This run uses the ASAP7 PDK with modified .lib files. The gates' delay, capacitance and power values were changed, so the results differ from those of the original ASAP7. The other PDK files (.lef, .gds, wire RC) are unchanged.

==> src/rtl/pid_multi.sv <==
// pid_multi: time-multiplexed N_CH-channel PID controller sharing a single signed multiplier.
// Optional integral anti-windup is enabled by defining PID_ANTIWINDUP_EN.
module pid_multi #(
    parameter int D_WIDTH   = 16,
    parameter int N_CH      = 4,
    parameter int FRAC_BITS = 8,
    parameter int INT_WIDTH = 24
) (
    input  logic                      clock,
    input  logic                      reset,
    input  logic                      write_enable,
    input  logic [15:0]               reg_addr,
    input  logic [15:0]               reg_data,
    input  logic                      sample_valid,
    output logic                      sample_ready,
    input  logic [3:0]                sample_ch,
    input  logic signed [D_WIDTH-1:0] target,
    input  logic signed [D_WIDTH-1:0] measurement,
    output logic                      out_valid,
    output logic [3:0]                out_ch,
    output logic signed [D_WIDTH-1:0] out
);
    localparam int E_W   = D_WIDTH + 1;
    localparam int DD_W  = D_WIDTH + 2;
    localparam int OP_W  = (INT_WIDTH > DD_W) ? INT_WIDTH : DD_W;
    localparam int P_W   = D_WIDTH + OP_W;
    localparam int SUM_W = P_W + 2;
    localparam int CH_W  = (N_CH > 1) ? $clog2(N_CH) : 1;

    typedef enum logic [2:0] {IDLE, ERR, MUL_P, MUL_I, MUL_D, SAT} state_t;
    state_t state;

    logic signed [D_WIDTH-1:0]   kp [N_CH];
    logic signed [D_WIDTH-1:0]   ki [N_CH];
    logic signed [D_WIDTH-1:0]   kd [N_CH];
    logic signed [INT_WIDTH-1:0] integ [N_CH];
    logic signed [E_W-1:0]       prev_err [N_CH];

    logic [3:0]                  cur_ch, res_ch;
    logic [CH_W-1:0]             cur_idx;
    logic signed [D_WIDTH-1:0]   cur_t, cur_m, g_p, g_i, g_d, u_q;
    logic signed [E_W-1:0]       e_q, e_c;
    logic signed [DD_W-1:0]      d_q, d_c;
    logic signed [INT_WIDTH-1:0] i_new_q, i_new_c;
    logic signed [INT_WIDTH:0]   i_sum;
    logic signed [SUM_W-1:0]     sum, shifted;
    logic signed [D_WIDTH-1:0]   op_a, u_c;
    logic signed [OP_W-1:0]      op_b;
    logic signed [P_W-1:0]       prod;
    logic [SUM_W-D_WIDTH:0]      upper;
    logic                        ovf, sat_hi, sat_lo, wb_int, res_pend;

    assign cur_idx = cur_ch[CH_W-1:0];

    always_comb begin
        e_c   = {cur_t[D_WIDTH-1], cur_t} - {cur_m[D_WIDTH-1], cur_m};
        d_c   = {e_c[E_W-1], e_c} - {prev_err[cur_idx][E_W-1], prev_err[cur_idx]};
        i_sum = {integ[cur_idx][INT_WIDTH-1], integ[cur_idx]} + (INT_WIDTH+1)'(e_c);
        if (i_sum[INT_WIDTH] != i_sum[INT_WIDTH-1])
            i_new_c = i_sum[INT_WIDTH] ? {1'b1, {(INT_WIDTH-1){1'b0}}} : {1'b0, {(INT_WIDTH-1){1'b1}}};
        else
            i_new_c = i_sum[INT_WIDTH-1:0];

        op_a = '0;
        op_b = '0;
        case (state)
            MUL_P: begin op_a = g_p; op_b = OP_W'(e_q);     end
            MUL_I: begin op_a = g_i; op_b = OP_W'(i_new_q); end
            MUL_D: begin op_a = g_d; op_b = OP_W'(d_q);     end
            default: ;
        endcase
        prod = P_W'(op_a) * P_W'(op_b);

        shifted = sum >>> FRAC_BITS;
        upper   = shifted[SUM_W-1:D_WIDTH-1];
        ovf     = !((&upper) || !(|upper));
        sat_hi  = ovf && !shifted[SUM_W-1];
        sat_lo  = ovf && shifted[SUM_W-1];
        u_c     = sat_hi ? {1'b0, {(D_WIDTH-1){1'b1}}} :
                  sat_lo ? {1'b1, {(D_WIDTH-1){1'b0}}} : shifted[D_WIDTH-1:0];
`ifdef PID_ANTIWINDUP_EN
        wb_int = !((sat_hi && !e_q[E_W-1] && (|e_q)) || (sat_lo && e_q[E_W-1]));
`else
        wb_int = 1'b1;
`endif
    end

    always_ff @(posedge clock) begin
        if (reset) begin
            state        <= IDLE;
            sample_ready <= 1'b1;
            out_valid    <= 1'b0;
            out_ch       <= '0;
            out          <= '0;
            res_pend     <= 1'b0;
            res_ch       <= '0;
            u_q          <= '0;
            cur_ch       <= '0;
            cur_t        <= '0;
            cur_m        <= '0;
            g_p          <= '0;
            g_i          <= '0;
            g_d          <= '0;
            e_q          <= '0;
            d_q          <= '0;
            i_new_q      <= '0;
            sum          <= '0;
            for (int unsigned i = 0; i < N_CH; i++) begin
                kp[i]       <= '0;
                ki[i]       <= '0;
                kd[i]       <= '0;
                integ[i]    <= '0;
                prev_err[i] <= '0;
            end
        end else begin
            // Result is presented one cycle after SAT so the strobe lands 6 clocks after accept.
            out_valid <= res_pend;
            res_pend  <= 1'b0;
            if (res_pend) begin
                out    <= u_q;
                out_ch <= res_ch;
            end
            case (state)
                IDLE: if (sample_valid && ({1'b0, sample_ch} < 5'(N_CH))) begin
                    state        <= ERR;
                    sample_ready <= 1'b0;
                    cur_ch       <= sample_ch;
                    cur_t        <= target;
                    cur_m        <= measurement;
                    g_p          <= kp[sample_ch[CH_W-1:0]];
                    g_i          <= ki[sample_ch[CH_W-1:0]];
                    g_d          <= kd[sample_ch[CH_W-1:0]];
                end
                ERR: begin
                    e_q     <= e_c;
                    d_q     <= d_c;
                    i_new_q <= i_new_c;
                    state   <= MUL_P;
                end
                MUL_P: begin sum <= SUM_W'(prod);       state <= MUL_I; end
                MUL_I: begin sum <= sum + SUM_W'(prod); state <= MUL_D; end
                MUL_D: begin sum <= sum + SUM_W'(prod); state <= SAT;   end
                SAT: begin
                    u_q               <= u_c;
                    res_ch            <= cur_ch;
                    res_pend          <= 1'b1;
                    prev_err[cur_idx] <= e_q;
                    if (wb_int) integ[cur_idx] <= i_new_q;
                    state             <= IDLE;
                    sample_ready      <= 1'b1;
                end
                default: begin state <= IDLE; sample_ready <= 1'b1; end
            endcase
            // Placed after the SAT write-back so a same-cycle clear overrides it.
            if (write_enable && ({1'b0, reg_addr[15:2]} < 15'(N_CH))) begin
                case (reg_addr[1:0])
                    2'd0: kp[reg_addr[CH_W+1:2]] <= reg_data[D_WIDTH-1:0];
                    2'd1: ki[reg_addr[CH_W+1:2]] <= reg_data[D_WIDTH-1:0];
                    2'd2: kd[reg_addr[CH_W+1:2]] <= reg_data[D_WIDTH-1:0];
                    default: begin
                        integ[reg_addr[CH_W+1:2]]    <= '0;
                        prev_err[reg_addr[CH_W+1:2]] <= '0;
                    end
                endcase
            end
        end
    end
endmodule

==> config.mk <==
export PLATFORM = asap7
export DESIGN_NAME = pid_multi
export DESIGN_NICKNAME = d
export VERILOG_FILES = /design/src/rtl/pid_multi.sv
export SDC_FILE = /design/constraint.sdc
export NUM_CORES = 2
export LEC_CHECK = 0
export BC_NLDM_LIB_FILES = /design/modified/asap7sc7p5t_AO_RVT_FF_nldm_211120.lib /design/modified/asap7sc7p5t_INVBUF_RVT_FF_nldm_220122.lib /design/modified/asap7sc7p5t_OA_RVT_FF_nldm_211120.lib /design/modified/asap7sc7p5t_SIMPLE_RVT_FF_nldm_211120.lib /design/modified/asap7sc7p5t_SEQ_RVT_FF_nldm_220123.lib
export BUFFER_PORTS_ARGS = -buffer_cell BUFx4_ASAP7_75t_R
export CAP_MARGIN = 0
export CORE_ASPECT_RATIO = 0.5
export CORE_MARGIN = 1.2
export CORE_UTILIZATION = 38
export CORNER = BC
export DETAILED_ROUTE_END_ITERATION = 10
export GPL_ROUTABILITY_DRIVEN = 1
export SYNTH_ARGS = -nofsm -noshare
export SYNTH_HDL_FRONTEND = slang
export SYNTH_SLANG_ARGS = --single-unit
==> constraint.sdc <==
# times in ps, capacitances in fF
create_clock -name clock -period 965 [get_ports clock]
set_input_delay 48.25 -clock clock [delete_from_list [all_inputs] [get_ports clock]]
set_output_delay 48.25 -clock clock [all_outputs]
set_load 10 [all_outputs]
==> asap7_excerpts/config.mk <==
# From asap7/config.mk (excerpt)
# A value set with ?= is a default, which the design's own settings replace.
export DONT_USE_CELLS          = *x1p*_ASAP7* *xp*_ASAP7*
export DONT_USE_CELLS          += SDF* ICG*
export PLACE_DENSITY ?= 0.60
export MIN_ROUTING_LAYER       ?= M2
export MIN_CLK_ROUTING_LAYER   ?= M4
export MAX_ROUTING_LAYER       ?= M7
==> asap7_excerpts/tech.lef <==
# From asap7/lef/asap7_tech_1x_201209.lef (excerpt)
LAYER M2
  TYPE ROUTING ;
  DIRECTION HORIZONTAL ;
  WIDTH 0.018 ;
  PITCH 0.045 0.036 ;
END M2
LAYER M3
  TYPE ROUTING ;
  DIRECTION VERTICAL ;
  PITCH 0.036 ;
  WIDTH 0.018 ;
END M3
LAYER M4
  TYPE ROUTING ;
  DIRECTION HORIZONTAL ;
  PITCH 0.048 ;
  WIDTH 0.024 ;
END M4
LAYER M5
  TYPE ROUTING ;
  DIRECTION VERTICAL ;
  PITCH 0.048 ;
  WIDTH 0.024 ;
END M5
LAYER M6
  TYPE ROUTING ;
  DIRECTION HORIZONTAL ;
  PITCH 0.064 ;
  WIDTH 0.032 ;
END M6
LAYER M7
  TYPE ROUTING ;
  DIRECTION VERTICAL ;
  PITCH 0.064 ;
  WIDTH 0.032 ;
  TYPE ROUTING ;
  DIRECTION VERTICAL ;
END M7
# From asap7/lef/asap7sc7p5t_28_R_1x_220121a.lef (excerpt)
SITE asap7sc7p5t
  CLASS CORE ;
  SIZE 0.054 BY 0.270 ;
END asap7sc7p5t
==> asap7_excerpts/setRC.tcl <==
# From asap7/setRC.tcl (excerpt)
# kohm/um and fF/um, for estimates until the routed wires are extracted.
set_layer_rc -layer M2 -resistance 4.62311E-02 -capacitance 1.84542E-01
set_layer_rc -layer M3 -resistance 3.63251E-02 -capacitance 1.53955E-01
set_layer_rc -layer M4 -resistance 2.03083E-02 -capacitance 1.89434E-01
set_layer_rc -layer M5 -resistance 1.93005E-02 -capacitance 1.71593E-01
set_layer_rc -layer M6 -resistance 1.18619E-02 -capacitance 1.76146E-01
set_layer_rc -layer M7 -resistance 1.25311E-02 -capacitance 1.47030E-01
set_wire_rc -signal -resistance 3.23151E-02 -capacitance 1.73323E-01
set_wire_rc -clock -resistance 5.13971E-02 -capacitance 1.44549E-01
==> asap7_excerpts/modified/cells.lib <==
/* Modified .lib (not the original ASAP7 values) */
/* An excerpt, not the whole library; the values are the modified ones that the flow read. Cells:
   for some kinds of gate, the type with the most instances after synthesis. Some cells of the worst
   setup path after synthesis are included. Some of that path's arcs have their delay table, with
   only the index points near the path's slews and loads. Where several tables fit an arc's edges,
   the slowest sets its delay; tables that set no delay on this path are left out. Further tables
   are examples, with their first few index points only. Units and nominal conditions, the same in
   each file, are given once. Other cells, attributes and tables are omitted. */
/* /design/modified/asap7sc7p5t_AO_RVT_FF_nldm_211120.lib (modified) */
library (asap7sc7p5t_AO_RVT_FF_nldm_211120) {
  delay_model : table_lookup;
  capacitive_load_unit (1,ff);
  leakage_power_unit : "1pW";
  time_unit : "1ps";
  voltage_unit : "1V";
  input_threshold_pct_fall : 50;
  input_threshold_pct_rise : 50;
  nom_voltage : 0.77;
  output_threshold_pct_fall : 50;
  output_threshold_pct_rise : 50;
  slew_lower_threshold_pct_fall : 10;
  slew_lower_threshold_pct_rise : 10;
  slew_upper_threshold_pct_fall : 90;
  slew_upper_threshold_pct_rise : 90;
  lu_table_template (delay_template_7x7_x1) {
    variable_1 : input_net_transition;
    variable_2 : total_output_net_capacitance;
  }
  cell (AO21x1_ASAP7_75t_R) {
    area : 0.08748;
    leakage_power () {
      value : 86.1159;
    }
    pin (Y) {
      direction : output;
      function : "(A1 * A2) + (B)";
      max_capacitance : 46.08;
      timing () {
        related_pin : "A1";
        timing_sense : positive_unate;
        timing_type : combinational;
        cell_rise (delay_template_7x7_x1) {
          index_1 ("5, 10, 20");
          index_2 ("0.72, 1.44, 2.88");
          values ( \
            "6.64497, 7.87082, 10.0665", \
            "7.11812, 8.34597, 10.5387", \
            "7.9015, 9.15181, 11.3679" \
          );
        }
      }
    }
    pin (A1) {
      direction : input;
      capacitance : 0.589008;
    }
    pin (A2) {
      direction : input;
      capacitance : 0.602464;
    }
    pin (B) {
      direction : input;
      capacitance : 0.60274;
    }
  }
}
/* /design/modified/asap7sc7p5t_INVBUF_RVT_FF_nldm_220122.lib (modified) */
library (asap7sc7p5t_INVBUF_RVT_FF_nldm_211120) {
  lu_table_template (delay_template_7x7_x1) {
    variable_1 : input_net_transition;
    variable_2 : total_output_net_capacitance;
  }
  cell (BUFx2_ASAP7_75t_R) {
    area : 0.0729;
    leakage_power () {
      value : 166.129;
    }
    pin (Y) {
      direction : output;
      function : "A";
      max_capacitance : 92.16;
      timing () {
        related_pin : "A";
        timing_sense : positive_unate;
        timing_type : combinational;
        cell_rise (delay_template_7x7_x1) {
          index_1 ("10, 20, 40");
          index_2 ("2.88, 5.76, 11.52");
          values ( \
            "13.1787, 16.4205, 22.5498", \
            "15.3262, 18.5598, 24.6882", \
            "18.3154, 21.5597, 27.7465" \
          );
        }
      }
    }
    pin (A) {
      direction : input;
      capacitance : 0.703991;
    }
  }
  cell (INVx1_ASAP7_75t_R) {
    area : 0.04374;
    leakage_power () {
      value : 41.7487;
    }
    pin (Y) {
      direction : output;
      function : "!A";
      max_capacitance : 46.08;
    }
    pin (A) {
      direction : input;
      capacitance : 0.608507;
    }
  }
  cell (INVx3_ASAP7_75t_R) {
    area : 0.0729;
    pin (Y) {
      direction : output;
      function : "!A";
      max_capacitance : 92.16;
      timing () {
        related_pin : "A";
        timing_sense : negative_unate;
        timing_type : combinational;
        cell_fall (delay_template_7x7_x1) {
          index_1 ("10, 20, 40");
          index_2 ("2.88, 5.76, 11.52");
          values ( \
            "6.21461, 8.63898, 12.8976", \
            "7.90755, 11.1066, 16.0437", \
            "9.96154, 14.2683, 20.8473" \
          );
        }
      }
    }
    pin (A) {
      direction : input;
      capacitance : 1.74391;
    }
  }
}
/* /design/modified/asap7sc7p5t_OA_RVT_FF_nldm_211120.lib (modified) */
library (asap7sc7p5t_OA_RVT_FF_nldm_211120) {
  lu_table_template (delay_template_7x7_x1) {
    variable_1 : input_net_transition;
    variable_2 : total_output_net_capacitance;
  }
  power_lut_template (power_template_7x7_x1) {
    variable_1 : input_transition_time;
    variable_2 : total_output_net_capacitance;
  }
  cell (OA21x2_ASAP7_75t_R) {
    area : 0.10206;
    leakage_power () {
      value : 108.922;
    }
    pin (Y) {
      direction : output;
      function : "(A1 * B) + (A2 * B)";
      max_capacitance : 92.16;
      internal_power () {
        related_pin : "B";
        when : "(!A1 * A2)";
        rise_power (power_template_7x7_x1) {
          index_1 ("5, 10, 20");
          index_2 ("1.44, 2.88");
          values ( \
            "0.212256, 0.222079", \
            "0.206488, 0.215659", \
            "0.201839, 0.208402" \
          );
        }
      }
    }
    pin (A1) {
      direction : input;
      capacitance : 0.649275;
    }
    pin (A2) {
      direction : input;
      capacitance : 0.680915;
    }
    pin (B) {
      direction : input;
      capacitance : 0.668137;
    }
  }
  cell (OAI21x1_ASAP7_75t_R) {
    area : 0.11664;
    pin (Y) {
      direction : output;
      function : "(!A1 * !A2) + (!B)";
      max_capacitance : 46.08;
      timing () {
        related_pin : "B";
        timing_sense : negative_unate;
        timing_type : combinational;
        when : "(!A1 * A2)";
        cell_fall (delay_template_7x7_x1) {
          index_1 ("5, 10, 20, 40");
          index_2 ("5.76, 11.52, 23.04");
          values ( \
            "15.2131, 25.6827, 46.5438", \
            "16.5291, 27.0043, 47.862", \
            "19.2804, 29.7133, 50.5865", \
            "24.4055, 35.3337, 56.1511" \
          );
        }
      }
    }
    pin (A1) {
      direction : input;
      capacitance : 1.30117;
    }
    pin (A2) {
      direction : input;
      capacitance : 1.13287;
    }
    pin (B) {
      direction : input;
      capacitance : 1.44783;
    }
  }
}
/* /design/modified/asap7sc7p5t_SIMPLE_RVT_FF_nldm_211120.lib (modified) */
library (asap7sc7p5t_SIMPLE_RVT_FF_nldm_250407) {
  lu_table_template (delay_template_7x7) {
    variable_1 : input_net_transition;
    variable_2 : total_output_net_capacitance;
  }
  power_lut_template (power_template_7x7) {
    variable_1 : input_transition_time;
    variable_2 : total_output_net_capacitance;
  }
  cell (AND2x2_ASAP7_75t_R) {
    area : 0.08748;
    cell_leakage_power : 99.6146;
    leakage_power () {
      value : 99.6146;
    }
    pin (Y) {
      direction : output;
      function : "(A * B)";
      max_capacitance : 92.16;
      timing () {
        related_pin : "B";
        timing_sense : positive_unate;
        timing_type : combinational;
        cell_fall (delay_template_7x7) {
          index_1 ("5, 10, 20");
          index_2 ("1.44, 2.88, 5.76");
          values ( \
            "11.2828, 13.0998, 16.1943", \
            "12.6129, 14.4301, 17.5274", \
            "15.2034, 17.0081, 20.1191" \
          );
        }
      }
    }
    pin (A) {
      direction : input;
      capacitance : 0.531595;
    }
    pin (B) {
      direction : input;
      capacitance : 0.54239;
    }
  }
  cell (FAx1_ASAP7_75t_R) {
    area : 0.20412;
    cell_leakage_power : 276.317;
    leakage_power () {
      value : 276.317;
    }
    pin (CON) {
      direction : output;
      function : "(!A * !B) + (!A * !CI) + (!B * !CI)";
      max_capacitance : 46.08;
      internal_power () {
        related_pin : "CI";
        rise_power (power_template_7x7) {
          index_1 ("5, 10, 20");
          index_2 ("0.72, 1.44, 2.88");
          values ( \
            "0.670917, 0.675538, 0.678941", \
            "0.661044, 0.66829, 0.674548", \
            "0.645508, 0.656077, 0.666329" \
          );
        }
      }
    }
    pin (SN) {
      direction : output;
      function : "(A * B * !CI) + (A * !B * CI) + (!A * B * CI) + (!A * !B * !CI)";
      max_capacitance : 46.08;
      timing () {
        related_pin : "CI";
        timing_sense : positive_unate;
        timing_type : combinational;
        when : "(!A * B)";
        cell_fall (delay_template_7x7) {
          index_1 ("5, 10, 20");
          index_2 ("1.44, 2.88, 5.76");
          values ( \
            "25.4771, 38.4494, 64.1485", \
            "26.5128, 39.5299, 65.2958", \
            "28.6595, 41.73, 67.5414" \
          );
        }
      }
    }
    pin (A) {
      direction : input;
      capacitance : 2.18631;
    }
    pin (B) {
      direction : input;
      capacitance : 2.39892;
    }
    pin (CI) {
      direction : input;
      capacitance : 1.76688;
    }
  }
  cell (NAND2x1_ASAP7_75t_R) {
    area : 0.08748;
    cell_leakage_power : 101.502;
    leakage_power () {
      value : 101.502;
    }
    pin (Y) {
      direction : output;
      function : "(!A) + (!B)";
      max_capacitance : 46.08;
      timing () {
        related_pin : "B";
        timing_sense : negative_unate;
        timing_type : combinational;
        cell_rise (delay_template_7x7) {
          index_1 ("10, 20");
          index_2 ("1.44, 2.88, 5.76, 11.52");
          values ( \
            "7.73478, 10.8344, 16.871, 28.7472", \
            "10.0152, 13.4665, 19.5144, 31.4336" \
          );
        }
      }
    }
    pin (A) {
      direction : input;
      capacitance : 1.35951;
    }
    pin (B) {
      direction : input;
      capacitance : 1.36149;
    }
  }
  cell (NOR2x1_ASAP7_75t_R) {
    area : 0.08748;
    cell_leakage_power : 69.7268;
    leakage_power () {
      value : 69.7268;
    }
    pin (Y) {
      direction : output;
      function : "(!A * !B)";
      max_capacitance : 46.08;
      timing () {
        related_pin : "A";
        timing_sense : negative_unate;
        timing_type : combinational;
        cell_rise (delay_template_7x7) {
          index_1 ("5, 10, 20");
          index_2 ("0.72, 1.44, 2.88");
          values ( \
            "3.63815, 4.65107, 6.63221", \
            "4.29164, 5.33689, 7.32794", \
            "5.13354, 6.37977, 8.59215" \
          );
        }
      }
    }
    pin (A) {
      direction : input;
      capacitance : 1.3618;
    }
    pin (B) {
      direction : input;
      capacitance : 1.38024;
    }
  }
  cell (OR3x1_ASAP7_75t_R) {
    area : 0.08748;
    cell_leakage_power : 112.122;
    leakage_power () {
      value : 112.122;
    }
    pin (Y) {
      direction : output;
      function : "(A) + (B) + (C)";
      max_capacitance : 46.08;
    }
    pin (A) {
      direction : input;
      capacitance : 0.614473;
    }
    pin (B) {
      direction : input;
      capacitance : 0.576396;
    }
    pin (C) {
      direction : input;
      capacitance : 0.607492;
    }
  }
  cell (OR4x1_ASAP7_75t_R) {
    area : 0.10206;
    pin (Y) {
      direction : output;
      function : "(A) + (B) + (C) + (D)";
      max_capacitance : 46.08;
      timing () {
        related_pin : "C";
        timing_sense : positive_unate;
        timing_type : combinational;
        cell_fall (delay_template_7x7) {
          index_1 ("5, 10, 20, 40");
          index_2 ("0.72, 1.44, 2.88");
          values ( \
            "17.2576, 19.2464, 22.4925", \
            "17.874, 19.8537, 23.1034", \
            "19.0933, 21.0705, 24.3204", \
            "21.1462, 23.1981, 26.4887" \
          );
        }
      }
    }
    pin (A) {
      direction : input;
      capacitance : 0.617514;
    }
    pin (B) {
      direction : input;
      capacitance : 0.576826;
    }
    pin (C) {
      direction : input;
      capacitance : 0.575594;
    }
    pin (D) {
      direction : input;
      capacitance : 0.592616;
    }
  }
  cell (XNOR2x2_ASAP7_75t_R) {
    area : 0.16038;
    cell_leakage_power : 248.528;
    leakage_power () {
      value : 248.528;
    }
    pin (Y) {
      direction : output;
      function : "(A * B) + (!A * !B)";
      max_capacitance : 92.16;
    }
    pin (A) {
      direction : input;
      capacitance : 1.30951;
    }
    pin (B) {
      direction : input;
      capacitance : 1.22735;
    }
  }
  cell (XOR2x2_ASAP7_75t_R) {
    area : 0.16038;
    pin (Y) {
      direction : output;
      function : "(A * !B) + (!A * B)";
      max_capacitance : 92.16;
      timing () {
        related_pin : "B";
        timing_sense : positive_unate;
        timing_type : combinational;
        when : "!A";
        cell_fall (delay_template_7x7) {
          index_1 ("10, 20");
          index_2 ("1.44, 2.88, 5.76, 11.52");
          values ( \
            "15.5718, 17.5807, 20.8859, 26.629", \
            "17.3885, 19.3959, 22.7011, 28.4404" \
          );
        }
      }
    }
    pin (A) {
      direction : input;
      capacitance : 1.20495;
    }
    pin (B) {
      direction : input;
      capacitance : 1.30891;
    }
  }
}
/* /design/modified/asap7sc7p5t_SEQ_RVT_FF_nldm_220123.lib (modified) */
library (asap7sc7p5t_SEQ_RVT_FF_nldm_220123) {
  lu_table_template (delay_template_7x7) {
    variable_1 : input_net_transition;
    variable_2 : total_output_net_capacitance;
  }
  power_lut_template (passive_power_template_7x1) {
    variable_1 : input_transition_time;
  }
  cell (DFFHQNx1_ASAP7_75t_R) {
    area : 0.2916;
    leakage_power () {
      value : 168.782;
    }
    pin (QN) {
      direction : output;
      function : "IQN";
      max_capacitance : 46.08;
      timing () {
        related_pin : "CLK";
        timing_sense : non_unate;
        timing_type : rising_edge;
        cell_rise (delay_template_7x7) {
          index_1 ("5, 10");
          index_2 ("2.88, 5.76, 11.52");
          values ( \
            "29.773, 36.1546, 47.3255", \
            "30.8505, 37.2465, 48.4265" \
          );
        }
      }
    }
    pin (CLK) {
      direction : input;
      capacitance : 0.50113;
      internal_power () {
        when : "(!D * !QN)";
        fall_power (passive_power_template_7x1) {
          index_1 ("5, 10");
          values ( \
            "0.678842, 0.673363" \
          );
        }
      }
    }
    pin (D) {
      direction : input;
      capacitance : 0.596496;
    }
    ff (IQN,IQNN) {
      clocked_on : "CLK";
      next_state : "!D";
    }
  }
}
# results with the modified .lib
Yosys cells after proc, flatten, opt, wreduce, memory -nomap -nowiden
Memory sizes are Yosys's and may differ from the RTL's. A register that Yosys moved wholly into a read port is not among the register bits.
Cells that the tools add are included.
{"block": "classes", "reduce_logical": 25, "n_bitwise": 1, "eq_ne": 9, "order_cmp": 2, "n_addsub": 4, "muxes": 57, "mul": 1}
{"cell": "24-bit two-way mux", "n": 4}
{"cell": "42-bit one-hot mux with 2 select lines", "n": 1}
{"cell": "16-bit two-way mux", "n": 5}
{"cell": "24-bit one-hot mux with 3 select lines", "n": 1}
{"cell": "16-bit one-hot mux with 3 select lines", "n": 1}
{"cell": "16-bit OR reduction", "n": 3}
{"cell": "24-bit OR reduction", "n": 2}
{"cell": "42-bit by 40-bit adder with 42-bit output", "n": 1}
{"cell": "16-bit by 24-bit multiplier with 40-bit output", "n": 1}
{"cell": "17-bit two-way mux", "n": 2}
{"cell": "17-bit OR reduction", "n": 2}
{"cell": "1-bit two-way mux", "n": 29}
{"cell": "24-bit by 17-bit adder with 25-bit output", "n": 1}
{"cell": "2-bit two-way mux", "n": 11}
{"cell": "19-bit AND reduction", "n": 1}
{"cell": "19-bit OR reduction", "n": 1}
{"cell": "17-bit by 17-bit subtractor with 18-bit output", "n": 1}
{"cell": "16-bit by 16-bit subtractor with 17-bit output", "n": 1}
{"cell": "3-bit one-hot mux with 5 select lines", "n": 1}
{"cell": "14-bit by 3-bit < comparator with 1-bit output (second input constant)", "n": 1}
{"cell": "3-bit by 2-bit == test with 1-bit output (second input constant)", "n": 2}
{"cell": "3-bit == test (second input constant)", "n": 2}
{"cell": "1-bit logical AND", "n": 4}
{"cell": "4-bit by 3-bit < comparator with 1-bit output (second input constant)", "n": 1}
{"cell": "17 further kinds", "n": 20}
{"block": "word_totals", "word_cells": 119, "reg_bits": 183, "output_inout_bits": 22, "ramBits": 356, "mem_count": 5, "input_bits": 72}
{"name": "integ", "words": 4, "word_bits": 24, "rd": 1, "rd_ports_with_merged_regs": 1, "write_ports": 4, "line": "36", "text": "logic signed [INT_WIDTH-1:0] integ [N_CH];"}
{"name": "prev_err", "words": 4, "word_bits": 17, "rd": 1, "rd_ports_with_merged_regs": 1, "write_ports": 4, "line": "37", "text": "logic signed [E_W-1:0] prev_err [N_CH];"}
{"name": "kd", "words": 4, "word_bits": 16, "rd": 1, "rd_ports_with_merged_regs": 1, "write_ports": 4, "line": "35", "text": "logic signed [D_WIDTH-1:0] kd [N_CH];"}
{"name": "ki", "words": 4, "word_bits": 16, "rd": 1, "rd_ports_with_merged_regs": 1, "write_ports": 4, "line": "34", "text": "logic signed [D_WIDTH-1:0] ki [N_CH];"}
{"name": "kp", "words": 4, "word_bits": 16, "rd": 1, "rd_ports_with_merged_regs": 1, "write_ports": 4, "line": "33", "text": "logic signed [D_WIDTH-1:0] kp [N_CH];"}

Depth between registers and ports, before layout
{"block": "depth", "depth_word": 8, "depth_mapped": 47, "depth_no_buf": 39}

Least setup slack after synthesis
No wires, ideal clock.
{"block": "synth_path", "path_type": "register to register", "start": "reg state[2]", "end": "reg sum[41]", "arrival_time_ps": 787.9, "setup_ps": 5.1, "n_path_buf": 7, "synth_period_minus_slack_ps": 793.0, "required_ps": 959.9, "slack_ps": 172.0, "path_stages_with_launch": 42, "path_cell_list": "DFFHQNx1 -> INVx3 -> BUFx3 -> BUFx2 -> NAND2x1 -> BUFx2 -> OAI22x1 -> NAND2x1 -> OAI21x1 -> BUFx2 -> AND2x2 -> FAx1 -> INVx1 -> XNOR2x2 -> OR4x1 -> INVx1 -> FAx1 -> INVx1 -> [6 not listed] -> INVx1 -> NAND2x1 -> OA22x2 -> AND3x2 -> OR4x1 -> BUFx3 -> OA211x2 -> XOR2x2 -> OR3x1 -> OA211x2 -> OA21x2 -> OA21x2 -> OA211x2 -> OR4x1 -> AND2x2 -> OR4x1 -> OA211x2 -> OR4x1"}
{"block": "synth_via", "elab_chain_len": 5, "elab_cells_between_ends": 10, "classes_between": "1 x add/sub; 1 x mul; 3 x eq/ne; 3 x mux; 2 x reduce/logical"}
{"element": "start, declared", "line": "31", "text": "state_t state;"}
{"element": "start signal, assigned", "line": "90", "text": "state <= IDLE;"}
{"element": "start signal, assigned", "line": "125", "text": "state <= ERR;"}
{"element": "start signal, assigned", "line": "138", "text": "state <= MUL_P;"}
{"element": "3-bit == test or 3-bit by 2-bit == test with 1-bit output (tied branches)", "line": "66, 123"}
{"element": "16-bit one-hot mux with 3 select lines or 24-bit one-hot mux with 3 select lines (tied branches)", "line": "66", "text": "case (state)"}
{"element": "16-bit by 24-bit multiplier with 40-bit output", "line": "72", "text": "prod = P_W'(op_a) * P_W'(op_b);"}
{"element": "42-bit by 40-bit adder with 42-bit output", "line": "141, 142"}
{"element": "42-bit one-hot mux with 2 select lines", "line": "123", "text": "case (state)"}
{"element": "end signal, assigned", "line": "140", "text": "MUL_P: begin sum <= SUM_W'(prod); state <= MUL_I; end"}
{"element": "end signal, assigned", "line": "141", "text": "MUL_I: begin sum <= sum + SUM_W'(prod); state <= MUL_D; end"}
{"element": "end signal, assigned", "line": "142", "text": "MUL_D: begin sum <= sum + SUM_W'(prod); state <= SAT; end"}
{"element": "end, declared", "line": "46", "text": "logic signed [SUM_W-1:0] sum, shifted;"}
Parallel ways exist; a longest one is shown, timed or not.
A chain may end at the register's enable or synchronous reset.

Final worst setup path
Ends and elaborated chain as after synthesis.

Use of the excerpt's cells after synthesis
{"cell_type": "INVx1", "n": 941, "area_um2": 41.159}
{"cell_type": "DFFHQNx1", "n": 589, "area_um2": 171.752}
{"cell_type": "AND2x2", "n": 450, "area_um2": 39.366}
{"cell_type": "OA21x2", "n": 426, "area_um2": 43.478}
{"cell_type": "BUFx2", "n": 392, "area_um2": 28.577}
{"cell_type": "NOR2x1", "n": 370, "area_um2": 32.368}
{"cell_type": "FAx1", "n": 363, "area_um2": 74.096}
{"cell_type": "NAND2x1", "n": 283, "area_um2": 24.757}
{"cell_type": "AO21x1", "n": 259, "area_um2": 22.657}
{"cell_type": "OAI21x1", "n": 204, "area_um2": 23.795}
{"cell_type": "XNOR2x2", "n": 191, "area_um2": 30.633}
{"cell_type": "OR3x1", "n": 163, "area_um2": 14.259}
{"cell_type": "XOR2x2", "n": 86, "area_um2": 13.793}
{"cell_type": "OR4x1", "n": 65, "area_um2": 6.634}
{"cell_type": "INVx3", "n": 1, "area_um2": 0.073}
{"cell_type": "other types (31)", "n": 1091, "area_um2": 131.774}
{"cell_type": "all cells", "n": 5874, "area_um2": 699.169}

Slew, load and delay along the worst setup path after synthesis
No wires, ideal clock.
{"block": "synth_launch", "path_type": "register to register", "launch_clk_at_ps": 0.0}
{"cell_type": "DFFHQNx1", "arc": "CLK -> QN", "edges": "rise -> rise", "in_slew_ps": 0.0, "output_load_fF": 3.82, "arc_delay_ps": 30.8}
{"cell_type": "INVx3", "arc": "A -> Y", "edges": "rise -> fall", "in_slew_ps": 21.8, "output_load_fF": 5.45, "arc_delay_ps": 11.0}
{"cell_type": "BUFx3", "arc": "A -> Y", "edges": "fall -> fall", "in_slew_ps": 13.5, "output_load_fF": 5.95, "arc_delay_ps": 15.3}
{"cell_type": "BUFx2", "arc": "A -> Y", "edges": "fall -> fall", "in_slew_ps": 10.4, "output_load_fF": 6.62, "arc_delay_ps": 17.5}
{"cell_type": "NAND2x1", "arc": "B -> Y", "edges": "fall -> rise", "in_slew_ps": 15.3, "output_load_fF": 3.61, "arc_delay_ps": 13.8}
{"cell_type": "BUFx2", "arc": "A -> Y", "edges": "rise -> rise", "in_slew_ps": 21.4, "output_load_fF": 9.43, "arc_delay_ps": 22.7}
{"cell_type": "OAI22x1", "arc": "B1 -> Y", "edges": "rise -> fall", "in_slew_ps": 24.4, "output_load_fF": 1.36, "arc_delay_ps": 11.0}
{"cell_type": "NAND2x1", "arc": "B -> Y", "edges": "fall -> rise", "in_slew_ps": 14.8, "output_load_fF": 2.12, "arc_delay_ps": 10.4}
{"cell_type": "OAI21x1", "arc": "B -> Y", "edges": "rise -> fall", "in_slew_ps": 15.6, "output_load_fF": 6.73, "arc_delay_ps": 19.8}
{"cell_type": "BUFx2", "arc": "A -> Y", "edges": "fall -> fall", "in_slew_ps": 32.3, "output_load_fF": 5.23, "arc_delay_ps": 21.0}
{"cell_type": "AND2x2", "arc": "A -> Y", "edges": "fall -> fall", "in_slew_ps": 13.2, "output_load_fF": 1.77, "arc_delay_ps": 14.6}
{"cell_type": "FAx1", "arc": "CI -> SN", "edges": "fall -> fall", "in_slew_ps": 6.9, "output_load_fF": 2.54, "arc_delay_ps": 35.8}
{"cell_type": "[19 not listed]"}
{"cell_type": "OA211x2", "arc": "A2 -> Y", "edges": "fall -> fall", "in_slew_ps": 10.3, "output_load_fF": 2.61, "arc_delay_ps": 23.6}
{"cell_type": "XOR2x2", "arc": "B -> Y", "edges": "fall -> fall", "in_slew_ps": 12.9, "output_load_fF": 4.34, "arc_delay_ps": 19.8}
{"cell_type": "OR3x1", "arc": "B -> Y", "edges": "fall -> fall", "in_slew_ps": 12.2, "output_load_fF": 0.45, "arc_delay_ps": 13.7}
{"cell_type": "OA211x2", "arc": "B -> Y", "edges": "fall -> fall", "in_slew_ps": 5.2, "output_load_fF": 0.66, "arc_delay_ps": 21.9}
{"cell_type": "OA21x2", "arc": "B -> Y", "edges": "fall -> fall", "in_slew_ps": 8.4, "output_load_fF": 4.53, "arc_delay_ps": 16.3}
{"cell_type": "OA21x2", "arc": "A1 -> Y", "edges": "fall -> fall", "in_slew_ps": 14.2, "output_load_fF": 3.79, "arc_delay_ps": 20.7}
{"cell_type": "OA211x2", "arc": "A1 -> Y", "edges": "fall -> fall", "in_slew_ps": 12.6, "output_load_fF": 3.13, "arc_delay_ps": 24.7}
{"cell_type": "OR4x1", "arc": "C -> Y", "edges": "fall -> fall", "in_slew_ps": 14.1, "output_load_fF": 2.39, "arc_delay_ps": 22.5}
{"cell_type": "AND2x2", "arc": "B -> Y", "edges": "fall -> fall", "in_slew_ps": 12.7, "output_load_fF": 1.71, "arc_delay_ps": 13.6}
{"cell_type": "OR4x1", "arc": "C -> Y", "edges": "fall -> fall", "in_slew_ps": 6.4, "output_load_fF": 1.57, "arc_delay_ps": 19.7}
{"cell_type": "OA211x2", "arc": "B -> Y", "edges": "fall -> fall", "in_slew_ps": 9.9, "output_load_fF": 0.58, "arc_delay_ps": 23.1}
{"cell_type": "OR4x1", "arc": "C -> Y", "edges": "fall -> fall", "in_slew_ps": 8.3, "output_load_fF": 0.59, "arc_delay_ps": 17.3}
{"block": "synth_path_end", "arrival_time_ps": 787.9, "required_ps": 959.9, "slack_ps": 172.0}

# results with the modified .lib
==> out/metrics.yaml <==
outcome:
  status: "finished, violations left"
  violations: "max-slew violations"
synthesis:
  ys_types: 46
  ys_ff_latch: 589
  postSynth.asyncResetShare_pct: 0
  yosysWarningCount: 1
  yosysMostFrequentCell: "INVx1"
  netlist_instances: 5874
  synth-main-ff-cell: "DFFHQNx1"
  synth.avg_cell_area_um2: 0.119
  synth_seq_area_share_pct: 24.6
  synth_top_cell_by_area: "DFFHQNx1"
  synth_top_area_share_pct: 24.6
  synth_area_um2: 699
  synth_area_leaders: "DFFHQNx1, FAx1, OA21x2, INVx1, AND2x2"
  synth_common_cells: "INVx1, DFFHQNx1, AND2x2"
  synth_fp_nets: 6309
timing:
  worst_pin_slew_ps: 323
  fmax_ghz: 1.10
  fin_setup_tns_ps: 0
  hold_viol: 0
  setup_violations: 0
  rsz0062_at_grt: "false"
  fin_skew_ps: 15.4
  fin_crit_ps: 906
  maxSlewHeadroom_pct: -1.01
  post-route-period-util_pct: 93.9
  slew_violations: 8
die:
  fp.coreArea_um2: 1820
  row_count: 111
  io_pins: 94
  initial_utilization_pct: 38.5
  dieArea_um2: 2060
  dieWidth_um: 63.1
  die_h_um: 32.7
clocking:
  cts_made_buffers: 26
  clock_latency_ps: 69
  clockRootBuffer: "BUFx16f"
  cts_tree: "done"
  cts.htree.levels: 1
  clock-sinks: 589
  clk_pin_slew_ps: 18
  clockBufferDepth: 3
critical_path:
  worst-setup-path-type: "reg2reg"
  critPathCaptureType: "flop"
  crit_path_start_kind: "flop"
  path_common_cell: "INVx1"
  cp_slowest_cell: "OAI22x1"
  cp.required_ps: 1021
  cp_max_fo: 48
  reg2reg_slack_ps: 59
  max_stage_delay_ps: 76
  critPathArrivalTime_ps: 963
finish:
  n_antenna_cell: 0
  fin_nets: 6102
  area_growth_syn_to_layout_pct: 1.62
  drive_above_1_share_pct: 36.6
  finalNonFillerCells: 6021
  final_area_um2: 711
  fin_util_pct: 39.1
detailed_routing:
  routed_wl_um: 17100
  drc: 0
  vias: 49600
  drt-pass1-iter-count: 4
  wl_per_cell_um: 2.83
  drtIter0Drc: 1167
  via_per_inst: 8.24
  ant_nets: 0
grt:
  grt_max_degree: 148
  grt_overflow: 0
  grt_usage_pct: 9.69
  grt_pass1_wl_um: 25600
  grt_pass1_vias: 45400
run:
  drv_cap: 0
pwr:
  power.static_leakage_nw: 710
  powerDensity_nw_per_um2: 3080
  vdd_ir_drop_max_mv: 2.37
  finalPower_mw: 2.19
placement:
  dp.cells: 5934
  place_area_um2: 692
  portBuffers: 93
  place.gp.congestion: 0.587
  hpwl_um: 11800
worst_hold_path:
  hold_class: "in2reg"
==> cells in the final DEF, fill, tap and decap left out, types with 36 or more instances in the layout <==
cell type	count
BUFx4	92
BUFx3	36
OR3x1	162
AO21x1	259
OR4x1	65
AND3x1	144
OA211x2	283
AO32x1	42
FAx1	363
MAJx2	138
XNOR2x2	191
OR2x2	138
DFFHQNx1	588
NAND2x1	283
OA21x2	426
AND2x2	450
NOR2x1	370
INVx1	939
OA22x2	97
OAI21x1	204
XOR2x2	86
==> flip-flops by register name, indices dropped and copies added, names as in the netlist, 16 cells and up, named ones only <==
signal and cells:
sum 42, g_p 16, kp 64, out 16, g_d 16, prev_err 68
e_q 17, integ 96, g_i 16, cur_t 16, cur_m 16, ki 64
kd 64, d_q 18, i_new_q 24, u_q 16
==> worst max-delay path: cells and delay by family (launching register included) <==
family          cells  cell delay (ps)
flops               1               62
fa+ha+maj           7              176
compound gates      7              201
xor+xnor            1               34
buf+inv             9              216
simple gates       10              165
==> power breakdown <==
part	switching [mW]	internal, mW
combinational	0.147	0.177
sequential	0.0268	0.876
clock	0.363	0.599
total	0.537	1.65
==> through the flow <==
| step | setup WS, ps | hold WS [ps] |
|---|---|---|
| 3_3_place_gp | 55.8 | 25.8 |
| 6_report | 58.6 | 11.1 |
| 2_1_floorplan | 172 | 24.1 |
| 4_1_cts | 35.1 | 0.0237 |
| 3_5_place_dp | 43.2 | 25.5 |
| 5_1_grt | 39.1 | 5.20 |
==> timing repair <==
item                                   CTS  global route
gates resized for setup                  0             0
setup endpoints to repair                0             1
hold buffers                            31             0
endpoints found under the hold margin   73             0
setup buffers                            0             3
==> logic make-up (layout without fill, tap and decap cells) <==
logic type,count (synthesis),count (layout),share of synthesized area (%)
flops,589,589,24.6
buf+inv,1346,1158,10.2
xor+xnor,278,278,6.38
fa+ha+maj,501,501,13.2
simple gates,1681,1681,21.5
compound gates,1479,1479,24.2
==> area by class of cell <==
cell class	count	area, um2
Multi-Input combinational cell	3939	456
Inverter	943	41.3
Tap cell	335	9.77
Timing Repair Buffer	168	16.9
Sequential cell	589	172
Clock buffer	26	11.0
Fill cell	8652	1110
Clock inverter	21	3.43
==> layer usage <==
metal	wire (um)	share of wire, %	track usage (%)	up-vias
M7	0	0	0	-
M6	3	0.018	0	2
M5	359	2.1	1.27	6
M4	1700	9.9	2.13	233
M3	8160	48	19.6	2954
M2	6840	40	23.9	28400
M1	-	-	-	18000
==> final timing paths <==
check,startpoint,endpoint,cells past startpoint
setup / recovery,state[2]$_SDFFE_PP0P_,sum[41]$_SDFFE_PP0P_,34
hold reg to reg,g_i[2]$_SDFFE_PP0P_,g_i[2]$_SDFFE_PP0P_,1
setup reg to reg,state[2]$_SDFFE_PP0P_,sum[41]$_SDFFE_PP0P_,34
hold / removal,target[8],cur_t[8]$_SDFFE_PP0P_,3
(Power assumes the default switching activity.)
